## src/rtl/spi_sim_master.sv

```systemverilog
// -----------------------------------------------------------------------------
// spi_sim_master
// Single-transaction SPI master (mode 0: CPOL=0, CPHA=0). On an accepted start
// it shifts one frame of CMD_WIDTH command bits followed by DATA_WIDTH data
// bits, MSB first. Command MSB selects direction (1 = read, 0 = write); the
// rest of the command is the register address. Writes drive the data bits on
// MOSI; reads drive 0 during the data phase and sample MISO instead.
// SPI timing is given in ns and converted to clk cycles (ceil, minimum 1).
//
// Ports:
//   clk, rst   system clock, synchronous active-high reset
//   start      request; accepted only while busy = 0 (no queueing)
//   cmd        {dir, addr}, latched at accept
//   wdata      write data, latched at accept
//   busy       high from the accepted start through the end of the CS-high gap
//   done       one-cycle pulse in the cycle CS_n returns high
//   rdata      result of the last completed read frame
//   spi_cs_n   chip select (active low)
//   spi_sclk   serial clock, idles low
//   spi_mosi   master out
//   spi_miso   master in
//   dbg_state  current FSM state, for observation only
//
// Handshake: a transaction is a single-cycle start sampled at a rising clk edge
// while busy = 0; busy rises on the following cycle and the request fields
// are not looked at again until busy has fallen.
// -----------------------------------------------------------------------------
module spi_sim_master #(
   parameter int HIGH       = 1,
   parameter int LOW        = 0,
   parameter int WRITE      = 0,
   parameter int READ       = 1,
   parameter int CMD_WIDTH  = 5,
   parameter int ADDR_WIDTH = 4,
   parameter int DATA_WIDTH = 11,
   parameter int BYTE       = 8,
   parameter int WORD       = 16,
   parameter int DWORD      = 32,
   parameter int CLK_PERIOD = 10,
   parameter int tCLKL      = 40,
   parameter int tCLKH      = 40,
   parameter int tSU_SDI    = 20,
   parameter int tHD_SDI    = 30,
   parameter int tHD_SDO    = 40,
   parameter int tSU_SCS    = 50,
   parameter int tHD_SCS    = 50,
   parameter int tHI_SCS    = 400
) (
   input  logic                  clk,
   input  logic                  rst,
   input  logic                  start,
   input  logic [CMD_WIDTH-1:0]  cmd,
   input  logic [DATA_WIDTH-1:0] wdata,
   output logic                  busy,
   output logic                  done,
   output logic [DATA_WIDTH-1:0] rdata,
   output logic                  spi_cs_n,
   output logic                  spi_sclk,
   output logic                  spi_mosi,
   input  logic                  spi_miso,
   output logic [2:0]            dbg_state
);

   function automatic int to_cycles(input int t_ns);
      int n;
      n = (t_ns + CLK_PERIOD - 1) / CLK_PERIOD;
      return (n < 1) ? 1 : n;
   endfunction

   localparam int N_CLKL   = to_cycles(tCLKL);
   localparam int N_CLKH   = to_cycles(tCLKH);
   localparam int N_SU_SCS = to_cycles(tSU_SCS);
   localparam int N_HD_SCS = to_cycles(tHD_SCS);
   localparam int N_HI_SCS = to_cycles(tHI_SCS);

   localparam int F      = CMD_WIDTH + DATA_WIDTH;
   localparam int N_MAX1 = (N_CLKL > N_CLKH) ? N_CLKL : N_CLKH;
   localparam int N_MAX2 = (N_SU_SCS > N_HD_SCS) ? N_SU_SCS : N_HD_SCS;
   localparam int N_MAX3 = (N_MAX1 > N_MAX2) ? N_MAX1 : N_MAX2;
   localparam int N_MAX  = (N_MAX3 > N_HI_SCS) ? N_MAX3 : N_HI_SCS;
   localparam int CNT_W  = $clog2(N_MAX + 1);
   localparam int IDX_W  = $clog2(F);

   // An inconsistent configuration (MOSI setup/hold not met inside the SCLK
   // phases, or malformed field/width constants) never starts a frame.
   localparam bit CFG_OK = (tCLKL >= tSU_SDI) && (tCLKH >= tHD_SDI) &&
                           (tHD_SDO >= 0) && (READ != WRITE) &&
                           (ADDR_WIDTH == CMD_WIDTH - 1) &&
                           (BYTE <= WORD) && (WORD <= DWORD);

   localparam logic SIG_HI = 1'(HIGH);
   localparam logic SIG_LO = 1'(LOW);

   typedef enum logic [2:0] {
      IDLE      = 3'd0,
      CS_SETUP  = 3'd1,
      SCLK_LOW  = 3'd2,
      SCLK_HIGH = 3'd3,
      CS_HOLD   = 3'd4,
      GAP       = 3'd5
   } state_t;

   state_t                state_q, state_d;
   logic [CNT_W-1:0]      cnt_q, cnt_d;
   logic [IDX_W-1:0]      idx_q, idx_d;
   logic [F-1:0]          frame_q, frame_d;
   logic [DATA_WIDTH-1:0] rsh_q, rsh_d;
   logic [DATA_WIDTH-1:0] rdata_q, rdata_d;
   logic                  busy_q, busy_d;
   logic                  done_q, done_d;
   logic                  cs_n_q, cs_n_d;
   logic                  sclk_q, sclk_d;
   logic                  mosi_q, mosi_d;

   logic                  is_read;
   logic [IDX_W-1:0]      nidx;
   logic                  nbit;

   assign is_read = (frame_q[F-1] == 1'(READ));

   // MOSI value for the bit about to start its low phase: bit 0 when leaving
   // CS_SETUP, otherwise the next index. The data phase of a read drives 0.
   always_comb begin
      nidx = (state_q == CS_SETUP) ? '0 : idx_q + IDX_W'(1);
      nbit = frame_q[IDX_W'(F - 1) - nidx];
      if (is_read && (nidx >= IDX_W'(CMD_WIDTH))) begin
         nbit = 1'b0;
      end
   end

   always_comb begin
      state_d = state_q;
      cnt_d   = cnt_q;
      idx_d   = idx_q;
      frame_d = frame_q;
      rsh_d   = rsh_q;
      rdata_d = rdata_q;
      busy_d  = busy_q;
      done_d  = 1'b0;
      cs_n_d  = cs_n_q;
      sclk_d  = sclk_q;
      mosi_d  = mosi_q;
      case (state_q)
         IDLE: begin
            if (start && CFG_OK) begin
               frame_d = {cmd, wdata};
               busy_d  = 1'b1;
               cs_n_d  = SIG_LO;
               cnt_d   = '0;
               state_d = CS_SETUP;
            end
         end
         CS_SETUP: begin
            if (cnt_q == CNT_W'(N_SU_SCS - 1)) begin
               cnt_d   = '0;
               idx_d   = '0;
               mosi_d  = nbit;
               state_d = SCLK_LOW;
            end else begin
               cnt_d = cnt_q + CNT_W'(1);
            end
         end
         SCLK_LOW: begin
            if (cnt_q == CNT_W'(N_CLKL - 1)) begin
               cnt_d   = '0;
               sclk_d  = SIG_HI;
               state_d = SCLK_HIGH;
            end else begin
               cnt_d = cnt_q + CNT_W'(1);
            end
         end
         SCLK_HIGH: begin
            // The slave updates MISO on the falling edge, so it is stable
            // throughout the high phase; sample once on entry.
            if ((cnt_q == '0) && is_read && (idx_q >= IDX_W'(CMD_WIDTH))) begin
               rsh_d = {rsh_q[DATA_WIDTH-2:0], spi_miso};
            end
            if (cnt_q == CNT_W'(N_CLKH - 1)) begin
               cnt_d  = '0;
               sclk_d = SIG_LO;
               if (idx_q == IDX_W'(F - 1)) begin
                  state_d = CS_HOLD;
               end else begin
                  idx_d   = nidx;
                  mosi_d  = nbit;
                  state_d = SCLK_LOW;
               end
            end else begin
               cnt_d = cnt_q + CNT_W'(1);
            end
         end
         CS_HOLD: begin
            if (cnt_q == CNT_W'(N_HD_SCS - 1)) begin
               cnt_d   = '0;
               cs_n_d  = SIG_HI;
               mosi_d  = 1'b0;
               done_d  = 1'b1;
               if (is_read) begin
                  rdata_d = rsh_q;
               end
               state_d = GAP;
            end else begin
               cnt_d = cnt_q + CNT_W'(1);
            end
         end
         GAP: begin
            if (cnt_q == CNT_W'(N_HI_SCS - 1)) begin
               cnt_d   = '0;
               busy_d  = 1'b0;
               state_d = IDLE;
            end else begin
               cnt_d = cnt_q + CNT_W'(1);
            end
         end
         default: begin
            cnt_d   = '0;
            busy_d  = 1'b0;
            cs_n_d  = SIG_HI;
            sclk_d  = SIG_LO;
            mosi_d  = 1'b0;
            state_d = IDLE;
         end
      endcase
   end

   always_ff @(posedge clk) begin
      if (rst) begin
         state_q <= IDLE;
         cnt_q   <= '0;
         idx_q   <= '0;
         frame_q <= '0;
         rsh_q   <= '0;
         rdata_q <= '0;
         busy_q  <= 1'b0;
         done_q  <= 1'b0;
         cs_n_q  <= 1'b1;
         sclk_q  <= 1'b0;
         mosi_q  <= 1'b0;
      end else begin
         state_q <= state_d;
         cnt_q   <= cnt_d;
         idx_q   <= idx_d;
         frame_q <= frame_d;
         rsh_q   <= rsh_d;
         rdata_q <= rdata_d;
         busy_q  <= busy_d;
         done_q  <= done_d;
         cs_n_q  <= cs_n_d;
         sclk_q  <= sclk_d;
         mosi_q  <= mosi_d;
      end
   end

   assign busy      = busy_q;
   assign done      = done_q;
   assign rdata     = rdata_q;
   assign spi_cs_n  = cs_n_q;
   assign spi_sclk  = sclk_q;
   assign spi_mosi  = mosi_q;
   assign dbg_state = state_q;

endmodule

```

## config.mk

```make
export PLATFORM = asap7
export DESIGN_NAME = spi_sim_master
export DESIGN_NICKNAME = d
export VERILOG_FILES = /design/src/rtl/spi_sim_master.sv
export SDC_FILE = /design/constraint.sdc
export NUM_CORES = 1
export LEC_CHECK = 0
export ABC_AREA = 1
export ABC_CLOCK_PERIOD_IN_PS = 670
export BUFFER_PORTS_ARGS = -buffer_cell BUFx2_ASAP7_75t_R
export CORE_MARGIN = 1
export CORE_UTILIZATION = 43
export CORNER = WC
export CTS_CLUSTER_DIAMETER = 5
export CTS_CLUSTER_SIZE = 25
export DETAILED_ROUTE_END_ITERATION = 12
export GPL_ROUTABILITY_DRIVEN = 0
export HOLD_SLACK_MARGIN = 12.0
export PLACE_DENSITY_LB_ADDON = 0.3
export SYNTH_ARGS = -nofsm -noshare
export SYNTH_HDL_FRONTEND = slang
export SYNTH_SLANG_ARGS = --single-unit
```

## constraint.sdc

```tcl
# times in ps, capacitances in fF
create_clock -name clk -period 670 [get_ports clk]
set_input_delay 33.5 -clock clk [delete_from_list [all_inputs] [get_ports clk]]
set_output_delay 33.5 -clock clk [all_outputs]
set_load 5 [all_outputs]
```

==> flow_metrics.py, run 1 <==
metrics = {
    "pwr": {
        "p_per_area_nw_per_um2": 6170,
        "leakagePower_nw": 612,
        "power_frac_clock": 0.120,
        "power.share.switching": 0.430,
        "power.internal_w": 0.000175,
        "power_frac_comb": 0.496,
        "p_sw_w": 0.000132,
        "ir_drop_mv": 1.88,
        "pwr-share-seq": 0.384,
    },
    "worst_setup_path": {
        "path_delay_family": "simple AND/OR/NAND/NOR gates",
        "critPathMostFrequentCell": "NAND2x1",
        "crit_path_end_kind": "flop",
        "reg2reg_slack_ps": 160,
        "path_class": "flop to flop",
        "start_kind": "flop",
        "required_ps": 742,
        "cp_cell_sequence": "INVx8, NOR2x2, NAND2x2, INVx4, NAND2x1, OR3x2, NAND2x1, OA211x2",
        "crit_slowest_cell": "DFFHQNx1",
        "cp_num_buf_inv": 2,
        "cp_slowest_stage_delay_ps": 161,
        "path_max_fanout": 22,
        "worst_ep_arrival_time_ps": 582,
    },
    "cts": {
        "numCtsBuffers": 5,
        "path_clk_slew_ps": 87,
        "cts_tree": "built",
        "cts_setup_buffers": 0,
        "htreeDepth": 2,
        "ctsLongestPathBuffers": 2,
        "clock_sinks": 56,
        "root_buffer": "BUFx2",
        "clk_latency_ps": 95,
    },
    "grt": {
        "grt_pass1_vias": 2859,
        "use_m4": 0.0198,
        "globalRoute.busiestLayer": "M2",
        "grt_max_degree": 49,
        "grt_pass1_wl_um": 1240,
        "m2_usage": 0.135,
        "grt_use_total": 0.0618,
        "overflow": 0,
        "grtUsagem3": 0.126,
    },
    "cells_and_area": {
        "fillers": 564,
        "final_util": 0.486,
        "regArea_um2": 16.3,
        "layout-drive-gt1-share": 0.387,
        "nets": 432,
        "diodes": 0,
        "area_growth_pct": 8.40,
        "multi_input_area_um2": 22.1,
    },
    "route": {
        "firstDrtPassIters": 3,
        "drcViolationCount": 0,
        "drtIter0Drc": 107,
        "wl_per_cell_um": 1.54,
        "post_drt_via_cell_ratio": 6.15,
        "routed_wl_um": 748,
        "final_antenna_net_count": 0,
        "num_vias": 2995,
    },
    "status": {
        "status": "completed",
    },
    "die": {
        "design.portCount": 39,
        "die_y_um": 12.3,
        "rows": 37,
        "die_area_um2": 152,
        "design.core.area_um2": 102,
        "die_w_um": 12.3,
        "initial_core_util": 0.449,
    },
    "sta": {
        "hold_viol": 0,
        "finalCriticalPeriod_ps": 510,
        "finalSetupViolCount": 0,
        "slew_viol_final": 0,
        "timing.setup.tns_ps": 0,
        "tightest_slew_ps": 251,
        "max_freq_mhz": 1960,
        "finClkSkew_ps": 12.1,
        "slew-limit-headroom": 0.215,
        "rsz0062_at_grt": "no",
        "fin_crit_sh": 0.761,
        "worst_slack_ps": 160,
    },
    "synth": {
        "synth_top_area_share": 0.355,
        "ys.flop_type": "DFFHQNx1",
        "synthCells": 373,
        "synth.most_common_cell": "DFFHQNx1",
        "syn_area_um2": 46.0,
        "ys_types": 33,
        "yosys.area.top_type": "DFFHQNx1",
        "async_flop_share": 0,
        "synth_common_cells": "DFFHQNx1, INVx1, NAND2x1",
        "yosysSeqAreaShare": 0.355,
        "netlist_top_cells_area": "DFFHQNx1, NAND2x1, OA211x2, OA21x2, AOI21x1",
        "ys_warn_count": 1,
        "syn_area_per_cell_um2": 0.123,
        "ys_ff_latch": 56,
        "synthesis.nets": 393,
    },
    "flow_run": {
        "drv_cap": 0,
    },
    "placed_design": {
        "dp_hpwl_um": 519,
        "place_ws_ps": 179,
        "port_buffers": 38,
    },
    "min_path": {
        "hold_path.class": "input pin to flop",
    },
}
==> worst reg2reg max path: stages, from the launching register on <==
cell and delay, ps:
DFFHQNx1 161, INVx8 29, NOR2x2 39, NAND2x2 44
INVx4 21, NAND2x1 15, OR3x2 101, NAND2x1 33
OA211x2 44
==> state kept, by name (all words and copies together), names as in the netlist <==
name and flops:
busy 1, cnt_q 6, dbg_state 3, done 1
frame_q 16, idx_q 4, rdata 11, rsh_q 11
spi_cs_n 1, spi_mosi 1, spi_sclk 1
==> logic make-up (layout without fill, tap and decap cells) <==
| logic type | after synthesis | in the layout | synth area share |
|---|---|---|---|
| AO/OA/AOI/OAI | 113 | 113 | 0.273 |
| buffers and inverters | 104 | 144 | 0.164 |
| AND/OR/NAND/NOR | 98 | 98 | 0.201 |
| flip-flops | 56 | 56 | 0.355 |
| XOR/XNOR | 2 | 2 | 0.00698 |
==> timing repair <==
action,in CTS,in global routing
hold buffers,38,0
resized for setup,0,0
hold endpoints to repair,25,0
==> stage by stage <==
stage	cell area [um^2]	hold slack, ps	instances	total power (W)
2_1_floorplan	46.0	73.5	373	0.000264
4_1_cts	49.8	15.1	487	0.000309
5_1_grt	49.8	14.5	487	0.000320
6_report	49.8	16.6	487	0.000308
3_5_place_dp	46.4	81.3	441	0.000271
3_3_place_gp	46.4	80.4	441	0.000271
==> cell usage in the layout (no fill, tap or decap), types with 5 or more instances in the layout <==
cell      instances
BUFx2            84
DFFHQNx1         56
INVx1            51
NAND2x1          46
OA211x2          28
OA21x2           27
AOI21x1          20
OAI21x1          20
NOR2x1           19
AO21x1           14
AND3x1            9
NAND3x1           6
AND2x2            5
OR3x1             5
==> final timing paths <==
check,startpoint,end,cells past startpoint
worst min-delay path,rst,rdata[10]$_SDFFE_PP0P_,5
worst max-delay path,dbg_state[2]$_SDFFE_PP0P_,rsh_q[1]$_SDFFE_PP0P_,8
worst max register to register,dbg_state[2]$_SDFFE_PP0P_,rsh_q[1]$_SDFFE_PP0P_,8
worst min register to register,rsh_q[10]$_SDFFE_PP0P_,rdata[10]$_SDFFE_PP0P_,1
==> final cells by class <==
| cell class | instances | share of cell area |
|---|---|---|
| well taps | 74 | 0.0433 |
| multi-input cells | 213 | 0.444 |
| inverters | 57 | 0.0556 |
| flip-flops and latches | 56 | 0.328 |
| clock buffers | 5 | 0.00731 |
| clock inverters | 3 | 0.00673 |
| repair buffers | 79 | 0.116 |
==> power groups by stage <==
stage	clock network, W	registers (W)	logic (W)
after floorplan	0	0.000116	0.000148
after global placement	0	0.000121	0.000149
after detailed placement	0	0.000121	0.000150
after CTS	0.0000374	0.000118	0.000153
after global routing	0.0000398	0.000119	0.000160
final	0.0000369	0.000118	0.000153
==> layer usage <==
layer | share of wire | up-vias | wire length [um]
M2 | 0.41 | 1599 | 308
M5 | 0.037 | 0 | 28
M1 | - | 1266 | -
M6 | 0 | 0 | 0
M3 | 0.49 | 102 | 364
M4 | 0.063 | 28 | 47
M7 | 0 | - | 0
No activity file was read; power rests on OpenSTA's default activity.
==> inputs of run 2 (changes only) <==
--- a/config.mk
+++ b/config.mk
@@ -6,7 +6,7 @@
 export NUM_CORES = 1
 export LEC_CHECK = 0
 export ABC_AREA = 1
-export ABC_CLOCK_PERIOD_IN_PS = 670
+export ABC_CLOCK_PERIOD_IN_PS = 500
 export BUFFER_PORTS_ARGS = -buffer_cell BUFx2_ASAP7_75t_R
 export CORE_MARGIN = 1
 export CORE_UTILIZATION = 43
==> constraint.sdc (replaced) <==
# times in ps, capacitances in fF
create_clock -name clk -period 500 [get_ports clk]
set_input_delay 25 -clock clk [delete_from_list [all_inputs] [get_ports clk]]
set_output_delay 25 -clock clk [all_outputs]
set_load 5 [all_outputs]
==> run 2 against run 1 <==
Combinational power increased by 41%; final cell count increased by 4.3%; maximum frequency up 8.3%; total power increased by 42%; non-clock buffer count rose by 21; setup slack got worse by 130 ps; worst hold slack better by 2.7 ps; sequential share of layout area shrank 1.3 points.
==> flow_metrics.py, run 2 (same netlist as run 1, synthesis figures left out) <==
metrics = {
    "status": {
        "status": "completed",
    },
    "worst_setup_path": {
        "start_kind": "flop",
        "worst_ep_arrival_time_ps": 542,
        "path_class": "flop to flop",
        "path_max_fanout": 22,
        "timing.rr.end": "rsh_q[0]$_SDFFE_PP0P_",
        "r2r_start": "dbg_state[2]$_SDFFE_PP0P_",
        "rr_worst_depth": 8,
        "reg2reg_slack_ps": 29,
        "cp_cell_sequence": "INVx8, NOR2x2, NAND2x2, INVx4, NAND2x1, OR3x2, NAND2x1, OA211x2",
        "required_ps": 571,
        "critPathMostFrequentCell": "NAND2x1",
        "cp_slowest_stage_delay_ps": 153,
        "crit_slowest_cell": "DFFHQNx1",
        "crit_path_end_kind": "flop",
    },
    "cells_and_area": {
        "multi_input_area_um2": 22.2,
        "most-common-layout-cells": "BUFx2, DFFHQNx1, INVx1",
        "fillers": 533,
        "diodes": 0,
        "final_common_cell": "BUFx2",
        "largest_reg_flops": 16,
        "top_register": "frame_q",
        "nets": 453,
        "layout-drive-gt1-share": 0.422,
        "regArea_um2": 16.3,
        "area_growth_pct": 13.1,
        "fin_cells": 508,
    },
    "grt": {
        "grt_use_total": 0.0639,
        "grt_pass1_wl_um": 1290,
        "grt_pass1_vias": 2998,
        "overflow": 0,
        "grt_max_degree": 49,
    },
    "pwr": {
        "p_per_area_nw_per_um2": 8410,
        "leakagePower_nw": 648,
        "ir_drop_mv": 3.10,
    },
    "cts": {
        "root_buffer": "BUFx2",
        "numCtsBuffers": 5,
        "clk_latency_ps": 95,
        "htreeDepth": 2,
        "cts_tree": "built",
        "clock_sinks": 56,
        "cts_setup_buffers": 0,
        "path_clk_slew_ps": 84,
        "ctsLongestPathBuffers": 2,
    },
    "sta": {
        "max_freq_mhz": 2120,
        "tightest_slew_ps": 246,
        "finClkSkew_ps": 12.1,
        "rsz0062_at_grt": "no",
        "hold_viol": 0,
        "worst_slack_ps": 28.9,
        "slew-limit-headroom": 0.232,
        "fin_crit_sh": 0.942,
        "timing.setup.tns_ps": 0,
        "hold_ws_ps": 19.3,
        "slew_viol_final": 0,
        "finalSetupViolCount": 0,
        "finalCriticalPeriod_ps": 471,
    },
    "die": {
        "rows": 37,
        "design.core.area_um2": 102,
        "die_area_um2": 152,
        "design.portCount": 39,
        "die_w_um": 12.3,
        "die_y_um": 12.3,
        "initial_core_util": 0.449,
    },
    "placed_design": {
        "port_buffers": 38,
        "place_ws_ps": 23.2,
        "dp_cells": 445,
        "dp_hpwl_um": 522,
    },
    "flow_run": {
        "drv_cap": 0,
    },
    "route": {
        "routed_wl_um": 758,
        "drcViolationCount": 0,
        "num_vias": 3064,
        "post_drt_via_cell_ratio": 6.03,
        "final_antenna_net_count": 0,
        "wl_per_cell_um": 1.49,
        "firstDrtPassIters": 4,
        "drtIter0Drc": 54,
    },
    "min_path": {
        "hp-start": "cmd[4]",
        "hold_path.class": "input pin to flop",
        "min_to": "frame_q[15]$_SDFFE_PP0P_",
        "holdPathStages": 4,
    },
}
[run 2: cell count changes in the layout (fill, tap and decap cells not counted)]
| cell | before | now |
|---|---|---|
| BUFx2 | 84 | 104 |
| BUFx24 | 0 | 1 |
| BUFx3 | 0 | 1 |
| CKINVDCx5p33 | 0 | 1 |
| DFFHQNx1 | 56 | 55 |
| DFFHQNx2 | 0 | 1 |
| INVx5 | 2 | 1 |
| INVx6 | 2 | 1 |
| NAND2x1 | 46 | 45 |
| NAND2x2 | 1 | 2 |
[run 2: worst max path at each step]
stage / slack [ps] / from / end / cells after the start
3_5_place_dp: 23 / dbg_state[1]$_SDFFE_PP0P_ / dbg_state[0]$_SDFFE_PP0P_ / 8
6_report: 29 / dbg_state[2]$_SDFFE_PP0P_ / rsh_q[0]$_SDFFE_PP0P_ / 8
2_1_floorplan: 55 / dbg_state[2]$_SDFFE_PP0P_ / rsh_q[1]$_SDFFE_PP0P_ / 11
4_1_cts: 5 / dbg_state[1]$_SDFFE_PP0P_ / cnt_q[2]$_SDFFE_PP0P_ / 7
5_1_grt: 9 / cnt_q[0]$_SDFFE_PP0P_ / cnt_q[2]$_SDFFE_PP0P_ / 9
3_3_place_gp: 30 / dbg_state[1]$_SDFFE_PP0P_ / dbg_state[0]$_SDFFE_PP0P_ / 8
[run 2: timing repair]
item	CTS	global route
gates resized for setup	0	2
hold endpoints to repair	25	7
hold buffers	48	7
endpoints found under the setup margin	0	4
[run 2: cell type report]
class / instances / share of cell area
clock buffers: 6 / 0.0154
clock inverters: 2 / 0.00841
multi-input cells: 213 / 0.427
flip-flops and latches: 56 / 0.314
inverters: 57 / 0.0533
repair buffers: 100 / 0.140
well taps: 74 / 0.0415
[run 2: power breakdown]
group          leakage (nW)  internal (W)  switching [W]
Sequential              148      0.000138      0.0000198
Combinational           482     0.0000910       0.000124
Clock                  18.6     0.0000268      0.0000362
[run 2: metrics by stage]
stage / util / total power [W] / cell area, um^2
floorplan: - / 0.000354 / 46.0
CTS: 0.502 / 0.000436 / 51.4
global route: 0.507 / 0.000455 / 52.0
global placement: 0.455 / 0.000364 / 46.7
finish: 0.507 / 0.000437 / 52.0
detailed placement: 0.455 / 0.000365 / 46.7
[run 2: critical path: cells and delay by family (launching register included)]
kind	cells	cell delay, ps
DFF	1	153
AOI/OAI and AO/OA	1	43
buffers and inverters	2	46
and+or+nand+nor	5	200
[run 2: layer usage]
| layer | global-route usage | share of wire | wire [um] | vias to the layer above |
|---|---|---|---|---|
| M7 | 0 | 0 | 0 | - |
| M6 | 0 | 0 | 0 | 0 |
| M5 | 0.0202 | 0.034 | 26 | 0 |
| M4 | 0.0204 | 0.066 | 50 | 27 |
| M3 | 0.131 | 0.49 | 368 | 108 |
| M2 | 0.140 | 0.41 | 312 | 1621 |
| M1 | - | - | - | 1308 |
